==> config.mk <==
export PLATFORM = ihp-sg13g2
export DESIGN_NAME = frame_capture_writer
export DESIGN_NICKNAME = d
export VERILOG_FILES = /design/src/rtl/state_pkg.sv /design/src/rtl/pixel_packer.sv /design/src/rtl/frame_capture_writer.sv
export SDC_FILE = /design/constraint.sdc
export NUM_CORES = 1
export LEC_CHECK = 0
export BUFFER_PORTS_ARGS = -buffer_cell sg13g2_buf_2
export CAP_MARGIN = 20
export CORE_UTILIZATION = 59
export DETAILED_ROUTE_END_ITERATION = 8
export PLACE_DENSITY = 0.88
export SYNTH_ARGS = -nofsm -noshare
export SYNTH_HDL_FRONTEND = slang
export SYNTH_SLANG_ARGS = --single-unit
==> constraint.sdc <==
create_clock -name i_clk -period 5.3 [get_ports i_clk]
set_clock_uncertainty 0.05 [all_clocks]
set_input_delay 1.06 -clock i_clk [delete_from_list [all_inputs] [get_ports i_clk]]
set_output_delay 1.06 -clock i_clk [all_outputs]
set_load 0.02 [all_outputs]
==> src/rtl/state_pkg.sv <==
// Shared state types and helpers for the frame capture path.
package state_pkg;

  typedef enum logic [1:0] {
    IDLE    = 2'd0,
    WAIT_VS = 2'd1,
    CAPTURE = 2'd2,
    DONE    = 2'd3
  } cap_state_t;

  typedef enum logic [0:0] {
    V_BLANK  = 1'b0,
    V_ACTIVE = 1'b1
  } Vstate_t;

  typedef enum logic [0:0] {
    H_BLANK  = 1'b0,
    H_ACTIVE = 1'b1
  } Hstate_t;

  localparam int unsigned LANES = 4;
  localparam int unsigned WIN_W = 11;

  function automatic logic in_window(input logic [WIN_W-1:0] pos,
                                     input logic [WIN_W-1:0] lo,
                                     input logic [WIN_W-1:0] hi);
    return (pos >= lo) && (pos <= hi);
  endfunction

endpackage

==> src/rtl/pixel_packer.sv <==
// Packs accepted pixels four to a memory word, lane 0 first; a flush emits a
// partial word with the unfilled lanes zero.
module pixel_packer
  import state_pkg::*;
#(
  parameter int DATA_WIDTH = 24,
  parameter int MEM_WIDTH  = DATA_WIDTH * 4
) (
  input  logic                  clk,
  input  logic                  rst,
  input  logic                  clr,
  input  logic                  pix_valid,
  input  logic [DATA_WIDTH-1:0] pix_data,
  input  logic                  flush,
  output logic                  word_valid,
  output logic [MEM_WIDTH-1:0]  word_data
);

  logic [1:0]           lane_q, lane_d;
  logic [MEM_WIDTH-1:0] pack_q, pack_d, merged;

  // Lane insertion, word completion and flush.
  always_comb begin
    merged = pack_q;
    case (lane_q)
      2'd0:    merged[0*DATA_WIDTH +: DATA_WIDTH] = pix_data;
      2'd1:    merged[1*DATA_WIDTH +: DATA_WIDTH] = pix_data;
      2'd2:    merged[2*DATA_WIDTH +: DATA_WIDTH] = pix_data;
      2'd3:    merged[3*DATA_WIDTH +: DATA_WIDTH] = pix_data;
      default: merged = pack_q;
    endcase

    lane_d     = lane_q;
    pack_d     = pack_q;
    word_valid = 1'b0;
    word_data  = pack_q;
    if (clr) begin
      lane_d = 2'd0;
      pack_d = '0;
    end else if (pix_valid) begin
      if (lane_q == 2'd3) begin
        word_valid = 1'b1;
        word_data  = merged;
        lane_d     = 2'd0;
        pack_d     = '0;
      end else begin
        lane_d = lane_q + 2'd1;
        pack_d = merged;
      end
    end else if (flush) begin
      word_valid = (lane_q != 2'd0);
      word_data  = pack_q;
      lane_d     = 2'd0;
      pack_d     = '0;
    end else begin
      lane_d = lane_q;
      pack_d = pack_q;
    end
  end

  // Lane counter and pack register.
  always_ff @(posedge clk) begin
    if (rst) begin
      lane_q <= 2'd0;
      pack_q <= '0;
    end else begin
      lane_q <= lane_d;
      pack_q <= pack_d;
    end
  end

endmodule

==> src/rtl/frame_capture_writer.sv <==
// Captures a rectangular window of each video frame into a word-wide frame
// memory, four pixels per word, one frame per vsync-to-vsync interval.
module frame_capture_writer
  import state_pkg::*;
#(
  parameter int DATA_WIDTH = 24,
  parameter int HRES       = 320,
  parameter int VRES       = 240,
  parameter int ADDR_DEPTH = HRES * VRES / 4,
  parameter int ADDR_WIDTH = $clog2(ADDR_DEPTH),
  parameter int MEM_WIDTH  = DATA_WIDTH * 4
) (
  input  logic                  i_clk,
  input  logic                  rst,
  input  logic                  i_vsync,
  input  logic                  i_hsync,
  input  logic                  i_de,
  input  logic [DATA_WIDTH-1:0] i_data,
  input  logic [10:0]           i_PSC,
  input  logic [10:0]           i_PEC,
  input  logic [10:0]           i_SR,
  input  logic [10:0]           i_ER,
  input  logic                  i_cap_en,
  output logic                  o_fmem_csn,
  output logic                  o_fmem_wen,
  output logic [ADDR_WIDTH-1:0] o_fmem_addr,
  output logic [MEM_WIDTH-1:0]  o_fmem_din,
  output logic                  o_frame_done,
  output logic                  o_busy,
  output logic                  o_overflow
);

  localparam logic [ADDR_WIDTH-1:0] LAST_ADDR = ADDR_WIDTH'(ADDR_DEPTH - 1);

  cap_state_t            state_q, state_d;
  logic                  vsync_q, de_q;
  logic [10:0]           col_q, col_d, row_q, row_d;
  logic [ADDR_WIDTH-1:0] waddr_q, waddr_d, addr_q, addr_d;
  logic                  full_q, full_d, ovf_q, ovf_d;
  logic                  csn_q, csn_d, wen_q, wen_d;
  logic [MEM_WIDTH-1:0]  din_q, din_d;
  logic                  done_q, done_d, busy_q, busy_d;
  logic                  vs_rise, de_fall, in_cap, enter_cap;
  logic                  accept, flush, word_valid;
  logic [MEM_WIDTH-1:0]  word_data;

  assign vs_rise = i_vsync & ~vsync_q;
  assign de_fall = de_q & ~i_de;
  assign in_cap  = (state_q == CAPTURE);
  assign accept  = in_cap && i_de && in_window(col_q, i_PSC, i_PEC)
                                  && in_window(row_q, i_SR, i_ER);
  assign flush   = in_cap && de_fall;

  // Frame sequencing; the status outputs follow the next state so they are registered.
  always_comb begin
    state_d = state_q;
    case (state_q)
      IDLE:    if (i_cap_en) state_d = WAIT_VS;  else state_d = IDLE;
      WAIT_VS: if (vs_rise)  state_d = CAPTURE;  else state_d = WAIT_VS;
      CAPTURE: if (vs_rise)  state_d = DONE;     else state_d = CAPTURE;
      DONE:    if (i_cap_en) state_d = CAPTURE;  else state_d = IDLE;
      default: state_d = IDLE;
    endcase
    enter_cap = (state_d == CAPTURE) && !in_cap;
    done_d    = (state_d == DONE);
    busy_d    = (state_d != IDLE);
  end

  pixel_packer #(
    .DATA_WIDTH (DATA_WIDTH),
    .MEM_WIDTH  (MEM_WIDTH)
  ) u_packer (
    .clk        (i_clk),
    .rst        (rst),
    .clr        (enter_cap),
    .pix_valid  (accept),
    .pix_data   (i_data),
    .flush      (flush),
    .word_valid (word_valid),
    .word_data  (word_data)
  );

  // Position counters and memory write issue.
  always_comb begin
    col_d   = col_q;
    row_d   = row_q;
    waddr_d = waddr_q;
    full_d  = full_q;
    ovf_d   = ovf_q;
    csn_d   = 1'b1;
    wen_d   = 1'b1;
    addr_d  = addr_q;
    din_d   = din_q;
    if (enter_cap) begin
      col_d   = 11'd0;
      row_d   = 11'd0;
      waddr_d = '0;
      full_d  = 1'b0;
      ovf_d   = 1'b0;
    end else if (in_cap) begin
      if (i_de) begin
        col_d = col_q + 11'd1;
      end else if (de_fall) begin
        col_d = 11'd0;
        row_d = row_q + 11'd1;
      end else if (i_hsync) begin
        col_d = 11'd0;
      end else begin
        col_d = col_q;
      end
      // Once the last word is written, further words are dropped, not wrapped.
      if (word_valid) begin
        if (full_q) begin
          ovf_d = 1'b1;
        end else begin
          csn_d  = 1'b0;
          wen_d  = 1'b0;
          addr_d = waddr_q;
          din_d  = word_data;
          if (waddr_q == LAST_ADDR) full_d = 1'b1;
          else                      waddr_d = waddr_q + 1'b1;
        end
      end else begin
        csn_d = 1'b1;
      end
    end else begin
      col_d = col_q;
    end
  end

  // State and output registers.
  always_ff @(posedge i_clk) begin
    if (rst) begin
      state_q <= IDLE;
      vsync_q <= 1'b0;
      de_q    <= 1'b0;
      col_q   <= 11'd0;
      row_q   <= 11'd0;
      waddr_q <= '0;
      full_q  <= 1'b0;
      ovf_q   <= 1'b0;
      csn_q   <= 1'b1;
      wen_q   <= 1'b1;
      addr_q  <= '0;
      din_q   <= '0;
      done_q  <= 1'b0;
      busy_q  <= 1'b0;
    end else begin
      state_q <= state_d;
      vsync_q <= i_vsync;
      de_q    <= i_de;
      col_q   <= col_d;
      row_q   <= row_d;
      waddr_q <= waddr_d;
      full_q  <= full_d;
      ovf_q   <= ovf_d;
      csn_q   <= csn_d;
      wen_q   <= wen_d;
      addr_q  <= addr_d;
      din_q   <= din_d;
      done_q  <= done_d;
      busy_q  <= busy_d;
    end
  end

  assign o_fmem_csn   = csn_q;
  assign o_fmem_wen   = wen_q;
  assign o_fmem_addr  = addr_q;
  assign o_fmem_din   = din_q;
  assign o_frame_done = done_q;
  assign o_busy       = busy_q;
  assign o_overflow   = ovf_q;

endmodule

---- Word level (Yosys, flattened, before mapping) ----
Index checks and enable logic that the tools add are counted.
word-level totals
  flip-flop bits (word level) ............. 255
  memories kept ........................... 0
  ROM bits ................................ 0
  logic and storage cells ................. 90
  output and inout bits ................... 116
  latch bits .............................. 0
  memory bits (writable) .................. 0
cells by class
  bitwise operators ....................... 9
  add/sub/neg operators ................... 4
  reductions and logical operators ........ 22
  multiplexer cells ....................... 27
  equal/unequal tests ..................... 9
  divide/modulo/power cells ............... 0
  shift operators ......................... 0
  multipliers ............................. 0
  $lt $le $gt $ge ......................... 4
operator list
  cell                                                              number
  96-bit 2-to-1 mux                                                 5
  24-bit 2-to-1 mux                                                 4
  11-bit 2-to-1 mux                                                 3
  11-bit by 1-bit adder with 11-bit output (second input constant)  2
  11-bit >= comparator                                              2
  11-bit <= comparator                                              2
  15-bit by 1-bit adder with 15-bit output (second input constant)  1
  15-bit == test (second input constant)                            1
  2-bit == test (second input constant)                             6
  2-bit 2-to-1 mux                                                  5
  1-bit 2-to-1 mux                                                  9
  2-bit case mux with 4 select lines                                1
  4-bit AND reduction                                               2
  1-bit logical AND                                                 7
  1-bit inverter                                                    7
  3-bit AND reduction                                               2
  2-bit nonzero test                                                3
  2-bit by 1-bit == test with 1-bit output (second input constant)  2
  2-bit logical NOT                                                 2
  2-bit AND reduction                                               2
  4-bit OR reduction                                                1
  3-bit nonzero test                                                1
  2-bit by 1-bit adder with 2-bit output (second input constant)    1
  1-bit AND                                                         2
  other kinds (2)                                                   2

---- Logic depth before layout (Yosys ltp) ----
Gate-level depths: netlist of run 1.
  depth after elaboration ................. 9
  depth in mapped cells ................... 16
  depth with buffers taken out ............ 10

---- Cells and area by module ----
A second synthesis of run 1 with hierarchy kept.
unflattened totals
  cell total of the unflattened synthesis .. 1433
  area total of the unflattened synthesis .. 23071.7 sq um
modules (own cells, without submodules)
  module                times used  area an instance (sq um)  cells each
  frame_capture_writer  1           14090.4                   883
  pixel_packer          1           8981.2                    550

---- Worst setup path before layout of run 1 ----
Ideal clock, no wire load.
  kind .................................... input -> register
  from .................................... in i_ER[5]
  to ...................................... reg din_q[72] (netlist: o_fmem_din[72])
  path slack .............................. 2.529 ns
  required time ........................... 5.112 ns
  cell stages on the path ................. 14
  data arrival time ....................... 2.583 ns
  cell sequence ........................... nor2b_2 > nand3b_1 > nor4_1 > o21ai_1 > a221oi_1 > nand4_1 > buf_4 > or3_1 > buf_2 > a21o_1 > buf_4 > buf_8 > buf_4 > a221oi_1
on the way
  longest elaborated chain between the ends .. 6
  elaborated cells on any way between the ends .. 7
RTL lines
  what                                  line                         source
  from (decl)                           frame_capture_writer.sv:22   input logic [10:0] i_ER,
  11-bit <= comparator (*)              state_pkg.sv:27              return (pos >= lo) && (pos <= hi);
  1-bit logical AND (*)                 state_pkg.sv:27
  1-bit logical AND (*)                 frame_capture_writer.sv:51   && in_window(row_q, i_SR, i_ER);
  1-bit 2-to-1 mux                      pixel_packer.sv:40           end else if (pix_valid) begin
  1-bit 2-to-1 mux                      pixel_packer.sv:37           if (clr) begin
  4-bit AND reduction (no source line)  n/a
  to (signal assigned)                  frame_capture_writer.sv:160  din_q <= din_d;
  to (decl)                             frame_capture_writer.sv:41   logic [MEM_WIDTH-1:0] din_q, din_d;
Every way passes the cells marked *; elsewhere a longest branch is shown, timed or not.
A chain may end at the register's enable or synchronous reset.

---- Final worst setup path of run 1 ----
  from .................................... in i_ER[5]
  to ...................................... reg din_q[11] (netlist: o_fmem_din[11])
The elaborated chain is that of the path after synthesis.

==> results.ini, run 1 <==
[run_status]
outcome = finished clean

[placed_design]
place.gp.congestion = 0.519
place_hpwl_um = 37300
io_buffers = 189
place_inst = 1874

[layout]
antennaDiodeCount = 0
fin_cells = 1916
num-nets-final = 1991
areaGrowthSynthToFinish_pct = 22.1
drive_above_1_share_pct = 12.7

[critical_path]
critPathRequiredTime_ns = 5.41
end_kind = flop
critPathArrivalTime_ns = 3.68
startpoint_type = primary input
crit_type = primary input to flop
critical_path.max_fanout = 8

[sta]
max_slew.worst_pin.slew_ns = 0.493
rsz0062_at_grt = no
fin_crit_sh_pct = 67.3
slew_headroom_pct = 80.4
finalSetupViolations = 0
drv_slew = 0
hold_viol = 0
setup_tns_ns = 0
fmax_ghz = 0.280
finalCriticalPeriod_ns = 3.57
drv_fanout = 0

[yosys]
syn-instance-count = 1422
syn_area_per_cell_um2 = 16.2
synth_seq_cells = 255
ys_top_cells_by_area = dfrbpq_1 (54%), nand2_1 (8.6%), a21oi_1 (5.3%)
syn-cell-area_mm2 = 0.0230
synth_common_cells = nand2_1 (274), dfrbpq_1 (255), a21oi_1 (134), nor2_1 (81), o21ai_1 (80)
yosysWarnings = 1
synth_top_area_share_pct = 54.2
yosysMostFrequentCell = nand2_1
ys_seq_area_share_pct = 54.2
yosysTopAreaCell = dfrbpq_1
synth_cell_type_count = 34
ys.flop_type = dfrbpq_1

[grt]
antenna_found_initial = 0
grt_overflow = 0
grt_max_degree = 9
grt_first_pass_wirelength_um = 73300
track_usage_pct = 11.4
grt_pass1_vias = 10806

[clocking]
cts_sinks = 255
insertion_delay_ns = 0.29
clk_pin_slew_worst_paths_ns = 0.02
clock_path_buffers = 3
cts_setup_buffers = 0
cts_resized = 0
cts_root_buf = buf_8
hold_buffers = 0
cts_tree = done
cts_max_level = 3
numCtsBuffers = 41

[floorplan]
dieWidth_um = 233
initial_core_util_pct = 60.6
dieArea_mm2 = 0.0541
die_h_um = 233
tapCellCount = 0
row_count = 51
boundaryPins = 190
core_mm2 = 0.0380

[pwr]
ir_worst_vdd_uv = 3130
p_leak_nw = 782
power_density_mw_per_mm2 = 152

[routing]
drc_errors = 0
firstDrtPassIters = 5
drt_iter0_drc = 784
routed_wl_um = 47400
vias_per_cell = 5.72
antenna_left = 0
vias = 10957
avgRoutedWirePerCell_um = 24.8

[flow_run]
drv_cap = 0

[worst_hold_path]
hp-class = flop to flop

kinds of logic after synthesis:
kind of cell | count (synthesis) | share of synthesized area (%)
other cells | 1 | 0.0315
xor+xnor | 29 | 1.83
flops | 255 | 54.2
buf+inv | 190 | 6.33
compound gates | 283 | 12.2
simple gates | 633 | 22.9
mux | 31 | 2.44
per-stage QoR:
stage	worst slack (ns)	total power [mW]	hold slack [ns]	area [um^2]	util (%)
finish	1.73	4.29	0.217	28100	73.9
global route	1.53	4.37	0.225	28100	73.9
CTS	1.80	4.28	0.220	28100	73.9
detailed placement	1.50	2.76	0.213	26500	69.6
global placement	1.62	2.75	0.212	26500	69.6
floorplan	2.53	2.71	0.202	24900	-
per-layer routing:
metal   routed length, um  share of wire [%]  vias to the layer above  track usage [%]
Metal5                107               0.23                        -                0
Metal4               1950                4.1                        7            0.265
Metal3              19900                 42                      326             17.0
Metal2              25500                 54                     4957             29.6
Metal1                  -                  -                     5667                -
path summary, 6_finish.rpt:
| check | startpoint | cells past startpoint | slack, ns | endpoint |
|---|---|---|---|---|
| worst max-delay path | i_ER[5] | 14 | 1.73 | o_fmem_din[11] |
| worst min-delay path | u_packer.pack_q[95] | 1 | 0.22 | u_packer.pack_q[95] |
| worst max register to register | row_q[5] | 13 | 2.34 | o_fmem_din[11] |
| worst min register to register | u_packer.pack_q[95] | 1 | 0.22 | u_packer.pack_q[95] |
power breakdown:
group / switching, mW / internal (mW)
sequential: 0.00247 / 2.61
combinational: 0.0880 / 0.0402
clock: 0.542 / 1.00
cell usage in the layout, fill, tap and decap left out:
| cell type | Yosys | layout |
|---|---|---|
| inv_1 | 78 | 79 |
| or3_1 | 7 | 7 |
| nand2_1 | 274 | 274 |
| nor4_2 | 3 | 3 |
| nor3_1 | 11 | 11 |
| nor2_1 | 81 | 81 |
| xnor2_1 | 20 | 20 |
| and2_1 | 37 | 37 |
| and3_1 | 3 | 3 |
| nand3b_1 | 3 | 3 |
| dfrbpq_1 | 255 | 255 |
| nand4_1 | 13 | 13 |
| nor2b_1 | 49 | 49 |
| tiehi | 1 | 255 |
| buf_16 | 0 | 32 |
| a21o_1 | 5 | 5 |
| nor2b_2 | 4 | 4 |
| nor2_2 | 1 | 1 |
| a221oi_1 | 33 | 33 |
| buf_8 | 4 | 10 |
| nor3_2 | 2 | 2 |
| a21oi_1 | 134 | 134 |
| xor2_1 | 9 | 9 |
| buf_1 | 68 | 119 |
| or2_1 | 33 | 33 |
| nand3_1 | 69 | 69 |
| nand2b_1 | 34 | 34 |
| a22oi_1 | 31 | 31 |
| mux2_1 | 31 | 31 |
| nand2b_2 | 2 | 2 |
| and4_1 | 2 | 2 |
| o21ai_1 | 80 | 80 |
| buf_2 | 25 | 190 |
| nor4_1 | 5 | 5 |
flip-flops by register name, indices dropped and copies added (netlist names):
| signal | cells |
|---|---|
| o_fmem_din | 96 |
| u_packer.pack_q | 96 |
| o_fmem_addr | 15 |
| waddr_q | 15 |
| col_q | 11 |
| row_q | 11 |
| state_q | 2 |
| u_packer.lane_q | 2 |
| de_q | 1 |
| full_q | 1 |
| o_busy | 1 |
| o_fmem_wen | 1 |
| o_frame_done | 1 |
| o_overflow | 1 |
| vsync_q | 1 |
layout make-up:
type / count / area (um^2)
tie: 255 / 1850
multi-input combinational: 976 / 9070
timing repair buffer: 310 / 2610
clock inverter: 1 / 5.44
sequential: 255 / 12500
inverter: 78 / 425
fill: 1654 / 9910
clock buffer: 41 / 1660
worst max-delay path, cell delays in order:
cell	delay (ns)
buf_2	0.07
nor2b_2	0.09
nand3b_1	0.12
nor4_1	0.17
o21ai_1	0.15
a221oi_1	0.21
nand4_1	0.35
or3_1	0.28
a21oi_1	0.42
buf_8	0.20
buf_1	0.16
buf_1	0.20
nand2_1	0.11
a21oi_1	0.08
(Power assumes the default switching activity.)
==> run 2, diff against run 1 <==
--- a/config.mk
+++ b/config.mk
@@ -5,11 +5,12 @@
 export SDC_FILE = /design/constraint.sdc
 export NUM_CORES = 1
 export LEC_CHECK = 0
+export ABC_AREA = 1
 export BUFFER_PORTS_ARGS = -buffer_cell sg13g2_buf_2
 export CAP_MARGIN = 20
-export CORE_UTILIZATION = 59
+export CORE_UTILIZATION = 53
 export DETAILED_ROUTE_END_ITERATION = 8
-export PLACE_DENSITY = 0.88
+export PLACE_DENSITY = 0.83
 export SYNTH_ARGS = -nofsm -noshare
 export SYNTH_HDL_FRONTEND = slang
 export SYNTH_SLANG_ARGS = --single-unit
==> constraint.sdc (replaced) <==
create_clock -name i_clk -period 3 [get_ports i_clk]
set_clock_uncertainty 0.05 [all_clocks]
set_input_delay 0.6 -clock i_clk [delete_from_list [all_inputs] [get_ports i_clk]]
set_output_delay 0.6 -clock i_clk [all_outputs]
set_load 0.02 [all_outputs]
==> run 2 against run 1 <==
  * Flip-flop and latch count unchanged
  * Highest routed layer unchanged
  * Hold slack got worse by 0.011 ns
  * Clock power is 79% higher
  * Die area rose by 17%
==> results.ini, run 2 <==
[run_status]
outcome = finished clean

[sta]
holdWs_ns = 0.206
finalSetupViolations = 0
max_slew.worst_pin.slew_ns = 0.411
hold_viol = 0
fin_crit_sh_pct = 81.9
slew_headroom_pct = 83.6
setup_tns_ns = 0
fmax_ghz = 0.407
drv_fanout = 0
worst_slack_ns = 0.543
finalCriticalPeriod_ns = 2.46
drv_slew = 0
rsz0062_at_grt = no

[routing]
firstDrtPassIters = 5
drc_errors = 0
vias = 12175
drt_iter0_drc = 765
vias_per_cell = 5.39
routed_wl_um = 51000
avgRoutedWirePerCell_um = 22.6
antenna_left = 0

[yosys]
synth_cell_type_count = 28
yosysTopAreaCell = dfrbpq_1
syn_area_per_cell_um2 = 14.3
synthXorXnorAreaFrac_pct = 0.176
synth_common_cells = nor2_1 (300), nand2_1 (277), dfrbpq_1 (255), inv_1 (193), nand3_1 (127)
ys_top_cells_by_area = dfrbpq_1 (50%), nor2_1 (8.8%), nand2_1 (8.1%)
synth-compound-area-share_pct = 7.67
synthMuxAreaShare_pct = 0
ys_seq_area_share_pct = 50.5
synth_comb_area_leader = simple AND/OR/NAND/NOR gates
synth_top_area_share_pct = 50.5
yosysMostFrequentCell = nor2_1
synthSimpleGateAreaFrac_pct = 31.7
syn-cell-area_mm2 = 0.0247
syn-instance-count = 1729
yosysWarnings = 1
synth_seq_cells = 255
ys.flop_type = dfrbpq_1

[clocking]
hold_buffers = 0
cts_tree = done
cts_sinks = 255
cts_resized = 0
cts_root_buf = buf_8
numCtsBuffers = 41
cts_max_level = 3
clk_pin_slew_worst_paths_ns = 0.03
insertion_delay_ns = 0.29
clock_path_buffers = 3
cts_setup_buffers = 0

[critical_path]
crit_type = primary input to flop
critPathRequiredTime_ns = 3.11
startpoint_type = primary input
critPathArrivalTime_ns = 2.57
end_kind = flop
critical_path.max_fanout = 8

[layout]
most-common-layout-cells = nor2_1 (300), nand2_1 (277), dfrbpq_1 (255), tiehi (255), buf_2 (196)
antennaDiodeCount = 0
fin_cells = 2257
finalInstanceArea_mm2 = 0.0298
fin_util_pct = 65.4
areaGrowthSynthToFinish_pct = 20.5
final_common_cell = nor2_1
fillers = 2323
num-nets-final = 2332
drive_above_1_share_pct = 15.1

[floorplan]
initial_core_util_pct = 54.2
tapCellCount = 0
boundaryPins = 190
dieArea_mm2 = 0.0630
dieWidth_um = 251
row_count = 56
core_mm2 = 0.0456
die_h_um = 251

[grt]
grt_pass1_vias = 12256
grt_first_pass_wirelength_um = 79900
track_usage_pct = 10.6
grt_max_degree = 9
grt_overflow = 0
antenna_found_initial = 0

[placed_design]
place.gp.congestion = 0.547
place_inst = 2215
io_buffers = 189
place_ws_ns = 0.279
place_hpwl_um = 40300
placed_area_mm2 = 0.0282

[pwr]
power_density_mw_per_mm2 = 255
report.power.total_mw = 7.61
ir_worst_vdd_uv = 5780
p_leak_nw = 1140

[flow_run]
drv_cap = 0

[worst_hold_path]
hp-class = flop to flop

run 2: cell types whose count changed in the layout (fill, tap and decap cells not counted), moves of 28 or more:
cell | before | now
nand2_2 | 0 | 48
nor3_1 | 11 | 48
inv_1 | 79 | 194
a22oi_1 | 31 | 62
nand3_1 | 69 | 127
nand2b_1 | 34 | 62
and2_1 | 37 | 2
or2_1 | 33 | 1
o21ai_1 | 80 | 34
a21oi_1 | 134 | 101
mux2_1 | 31 | 0
a221oi_1 | 33 | 0
nor2_1 | 81 | 300
run 2: cell type report:
| class | instances | area, um^2 | share of cell area [%] |
|---|---|---|---|
| multi-input cells | 1154 | 9800 | 32.8 |
| clock inverters | 1 | 5.44 | 0.0182 |
| inverters | 209 | 1170 | 3.94 |
| clock buffers | 41 | 1660 | 5.58 |
| repair buffers | 342 | 2840 | 9.54 |
| tie cells | 255 | 1850 | 6.20 |
| flip-flops and latches | 255 | 12500 | 41.9 |
run 2: cells by family (layout without fill, tap and decap cells):
group,count (synthesis),after routing
other,1,255
AO/OA/AOI/OAI,197,197
buffers and inverters,319,593
flip-flops,255,255
AND/OR/NAND/NOR,954,954
XOR/XNOR,3,3
run 2: path summary, 6_finish.rpt:
| kind | startpoint | endpoint | slack (ns) | depth (start not counted) |
|---|---|---|---|---|
| setup / recovery | i_ER[10] | u_packer.pack_q[31] | 0.54 | 20 |
| hold / removal | vsync_q | o_frame_done | 0.21 | 1 |
| setup reg to reg | row_q[10] | u_packer.pack_q[31] | 0.66 | 18 |
| hold reg to reg | vsync_q | o_frame_done | 0.21 | 1 |
run 2: critical path, stage by stage:
cell and delay, ns:
buf_2 0.06, inv_2 0.03, nor2_2 0.03, inv_1 0.05
nand2b_1 0.07, nor2_2 0.06, nand3_1 0.10, nor3_2 0.11
nand3_1 0.12, nand2_1 0.07, nand2_1 0.05, nor2_1 0.06
nand3_1 0.24, inv_2 0.08, buf_1 0.16, buf_1 0.15
buf_1 0.16, buf_1 0.17, nand3_1 0.10, a21oi_1 0.10
run 2: where the power goes:
| part | switching (mW) | internal, mW |
|---|---|---|
| clock network | 0.984 | 1.77 |
| logic | 0.164 | 0.0788 |
| registers | 0.00232 | 4.61 |
| total | 1.15 | 6.46 |
run 2: metal layers:
layer   vias to the layer above  routed length [um]  track usage (%)  part of all wire [%]
Metal1                     6426                   -                -                     -
Metal2                     5309               26700             27.1                    52
Metal3                      435               21100             15.8                    41
Metal4                        5                3050            0.730                   6.0
Metal5                        -                  37                0                 0.073
==> run 3, diff against run 2 <==
--- a/config.mk
+++ b/config.mk
@@ -8,9 +8,9 @@
 export ABC_AREA = 1
 export BUFFER_PORTS_ARGS = -buffer_cell sg13g2_buf_2
 export CAP_MARGIN = 20
-export CORE_UTILIZATION = 53
+export CORE_UTILIZATION = 58
 export DETAILED_ROUTE_END_ITERATION = 8
-export PLACE_DENSITY = 0.83
+export PLACE_DENSITY = 0.86
 export SYNTH_ARGS = -nofsm -noshare
 export SYNTH_HDL_FRONTEND = slang
 export SYNTH_SLANG_ARGS = --single-unit
==> constraint.sdc (replaced) <==
create_clock -name i_clk -period 2.55 [get_ports i_clk]
set_clock_uncertainty 0.05 [all_clocks]
set_input_delay 0.51 -clock i_clk [delete_from_list [all_inputs] [get_ports i_clk]]
set_output_delay 0.51 -clock i_clk [all_outputs]
set_load 0.02 [all_outputs]
==> run 3 against run 2 <==
  * Worst setup slack worse by 0.25 ns
  * Register-to-register slack worse by 0.34 ns
  * Combinational power up 20%
  * Global-route usage up 0.99 points
  * Largest cell class unchanged
  * Wire length up 1.0%
  * Clock-buffer cell count unchanged
  * Sequential power up 18%
  * Critical path depth up 1
  * Clock power up 17%
  * Design area up 1.0%
==> results.ini, run 3 (synthesis gave the netlist of run 2 again) <==
[critical_path]
timing.rr.end = u_packer.pack_q[61]
slowest_delay_ns = 0.20
cpLargestDelayFamily = simple AND/OR/NAND/NOR gates
critPathArrivalTime_ns = 2.37
r2r_slack_ns = 0.32
cp_slowest_cell = nand3_1
critPathRequiredTime_ns = 2.66
startpoint_type = primary input
reg2regPathDepth = 19
crit_type = primary input to flop
critical_path.max_fanout = 8
worstPathCellList = buf_2 > inv_2 > nor2_2 > inv_1 > nand2b_1 > nor2_2 > nand3_1 > nor3_2 > nand3_1 > nand2_1 > nand2_1 > nor2_1 > nand3_1 > inv_2 > nor2_2 > buf_8 > buf_16 > buf_1 > buf_8 > nand2_1 > a21oi_1
crit_buf_inv = 8
end_kind = flop
r2r_start = row_q[10]

[grt]
antenna_found_initial = 0
grt_overflow = 0
grt_pass1_vias = 12168
grt_first_pass_wirelength_um = 80600
grt_max_degree = 9
track_usage_pct = 11.6

[placed_design]
place_ws_ns = -0.113
place_inst = 2226
place.gp.congestion = 0.553
placed_area_mm2 = 0.0285
io_buffers = 189
place_hpwl_um = 40800

[routing]
drc_errors = 0
drt_iter0_drc = 825
routed_wl_um = 51500
avgRoutedWirePerCell_um = 22.7
antenna_left = 0
firstDrtPassIters = 5
vias = 12215
vias_per_cell = 5.39

[sta]
fmax_ghz = 0.443
drv_slew = 0
finalSetupViolations = 0
drv_fanout = 0
finalCriticalPeriod_ns = 2.26
fin_crit_sh_pct = 88.5
rsz0062_at_grt = no
setup_tns_ns = 0
worst_slack_ns = 0.293
slew_headroom_pct = 82.5
hold_viol = 0
max_slew.worst_pin.slew_ns = 0.440

[layout]
num-nets-final = 2343
most-common-layout-cells = nor2_1 (299), nand2_1 (277), dfrbpq_1 (255), tiehi (255), buf_2 (203)
finalInstanceArea_mm2 = 0.0301
antennaDiodeCount = 0
areaGrowthSynthToFinish_pct = 21.8
drive_above_1_share_pct = 16.0
fillers = 1981
final_common_cell = nor2_1
fin_cells = 2268

[clocking]
cts_root_buf = buf_8
hold_buffers = 0
clock_path_buffers = 3
clk_pin_slew_worst_paths_ns = 0.02
cts_resized = 0
cts_setup_buffers = 0
cts_sinks = 255
numCtsBuffers = 41
insertion_delay_ns = 0.29
cts_tree = done
cts_max_level = 3

[floorplan]
row_count = 54
die_h_um = 242
dieArea_mm2 = 0.0584
boundaryPins = 190
tapCellCount = 0
core_mm2 = 0.0420
dieWidth_um = 242
initial_core_util_pct = 58.9

[worst_hold_path]
whs_path_depth = 1
hp-class = flop to flop
holdPathEnd = o_frame_done
min_from = vsync_q

[run_status]
outcome = finished clean

[pwr]
p_leak_nw = 913
power_density_mw_per_mm2 = 296
ir_worst_vdd_uv = 6710

[flow_run]
drv_cap = 0

## run 3: report_power, final
| part | internal, mW | switching, mW | total, mW |
|---|---|---|---|
| sequential | 5.42 | 0.00265 | 5.43 |
| clock | 2.08 | 1.13 | 3.21 |
| combinational | 0.0955 | 0.196 | 0.291 |
## run 3: cell type report
class | count | area [um^2] | share of cell area, %
Clock buffer | 41 | 1660 | 5.52
Tie cell | 255 | 1850 | 6.14
Multi-Input combinational cell | 1154 | 9800 | 32.5
Inverter | 209 | 1170 | 3.90
Timing Repair Buffer | 353 | 3140 | 10.4
Sequential cell | 255 | 12500 | 41.5
Clock inverter | 1 | 5.44 | 0.0181
## run 3: how the worst max path moves through the flow
| stage | from | end | cells after the start |
|---|---|---|---|
| floorplan | i_ER[10] | o_fmem_din[86] | 20 |
| global placement | i_PEC[10] | u_packer.pack_q[4] | 18 |
| detailed placement | i_PEC[10] | u_packer.pack_q[52] | 19 |
| CTS | i_PEC[10] | u_packer.pack_q[61] | 19 |
| global route | row_q[10] | u_packer.pack_q[61] | 19 |
| finish | i_ER[10] | u_packer.pack_q[61] | 21 |
## run 3: stage by stage
stage / utilization (%) / hold slack, ns / power (mW)
after global placement: 67.7 / 0.195 / 5.74
after CTS: 71.7 / 0.207 / 8.94
final: 71.7 / 0.207 / 8.93
after global routing: 71.7 / 0.218 / 9.12
after floorplan: - / 0.189 / 5.64
after detailed placement: 67.7 / 0.201 / 5.75
## run 3: per-layer routing
layer / up-vias / routed length (um) / global-route usage (%)
Metal5: - / 36 / 0
Metal4: 7 / 3450 / 1.15
Metal3: 421 / 20900 / 16.8
Metal2: 5327 / 27100 / 29.9
Metal1: 6460 / - / -
## run 3: worst reg2reg max path, stage delays in order (launching register included)
cell	delay, ns
dfrbpq_1	0.25
nor2_2	0.06
inv_1	0.05
nand2b_1	0.07
nor2_2	0.06
nand3_1	0.09
nor3_2	0.09
nand3_1	0.17
nand2_1	0.08
nand2_1	0.05
nor2_1	0.06
nand3_1	0.20
inv_2	0.12
nor2_2	0.11
buf_8	0.12
buf_16	0.07
buf_1	0.16
buf_8	0.13
nand2_1	0.04
a21oi_1	0.06
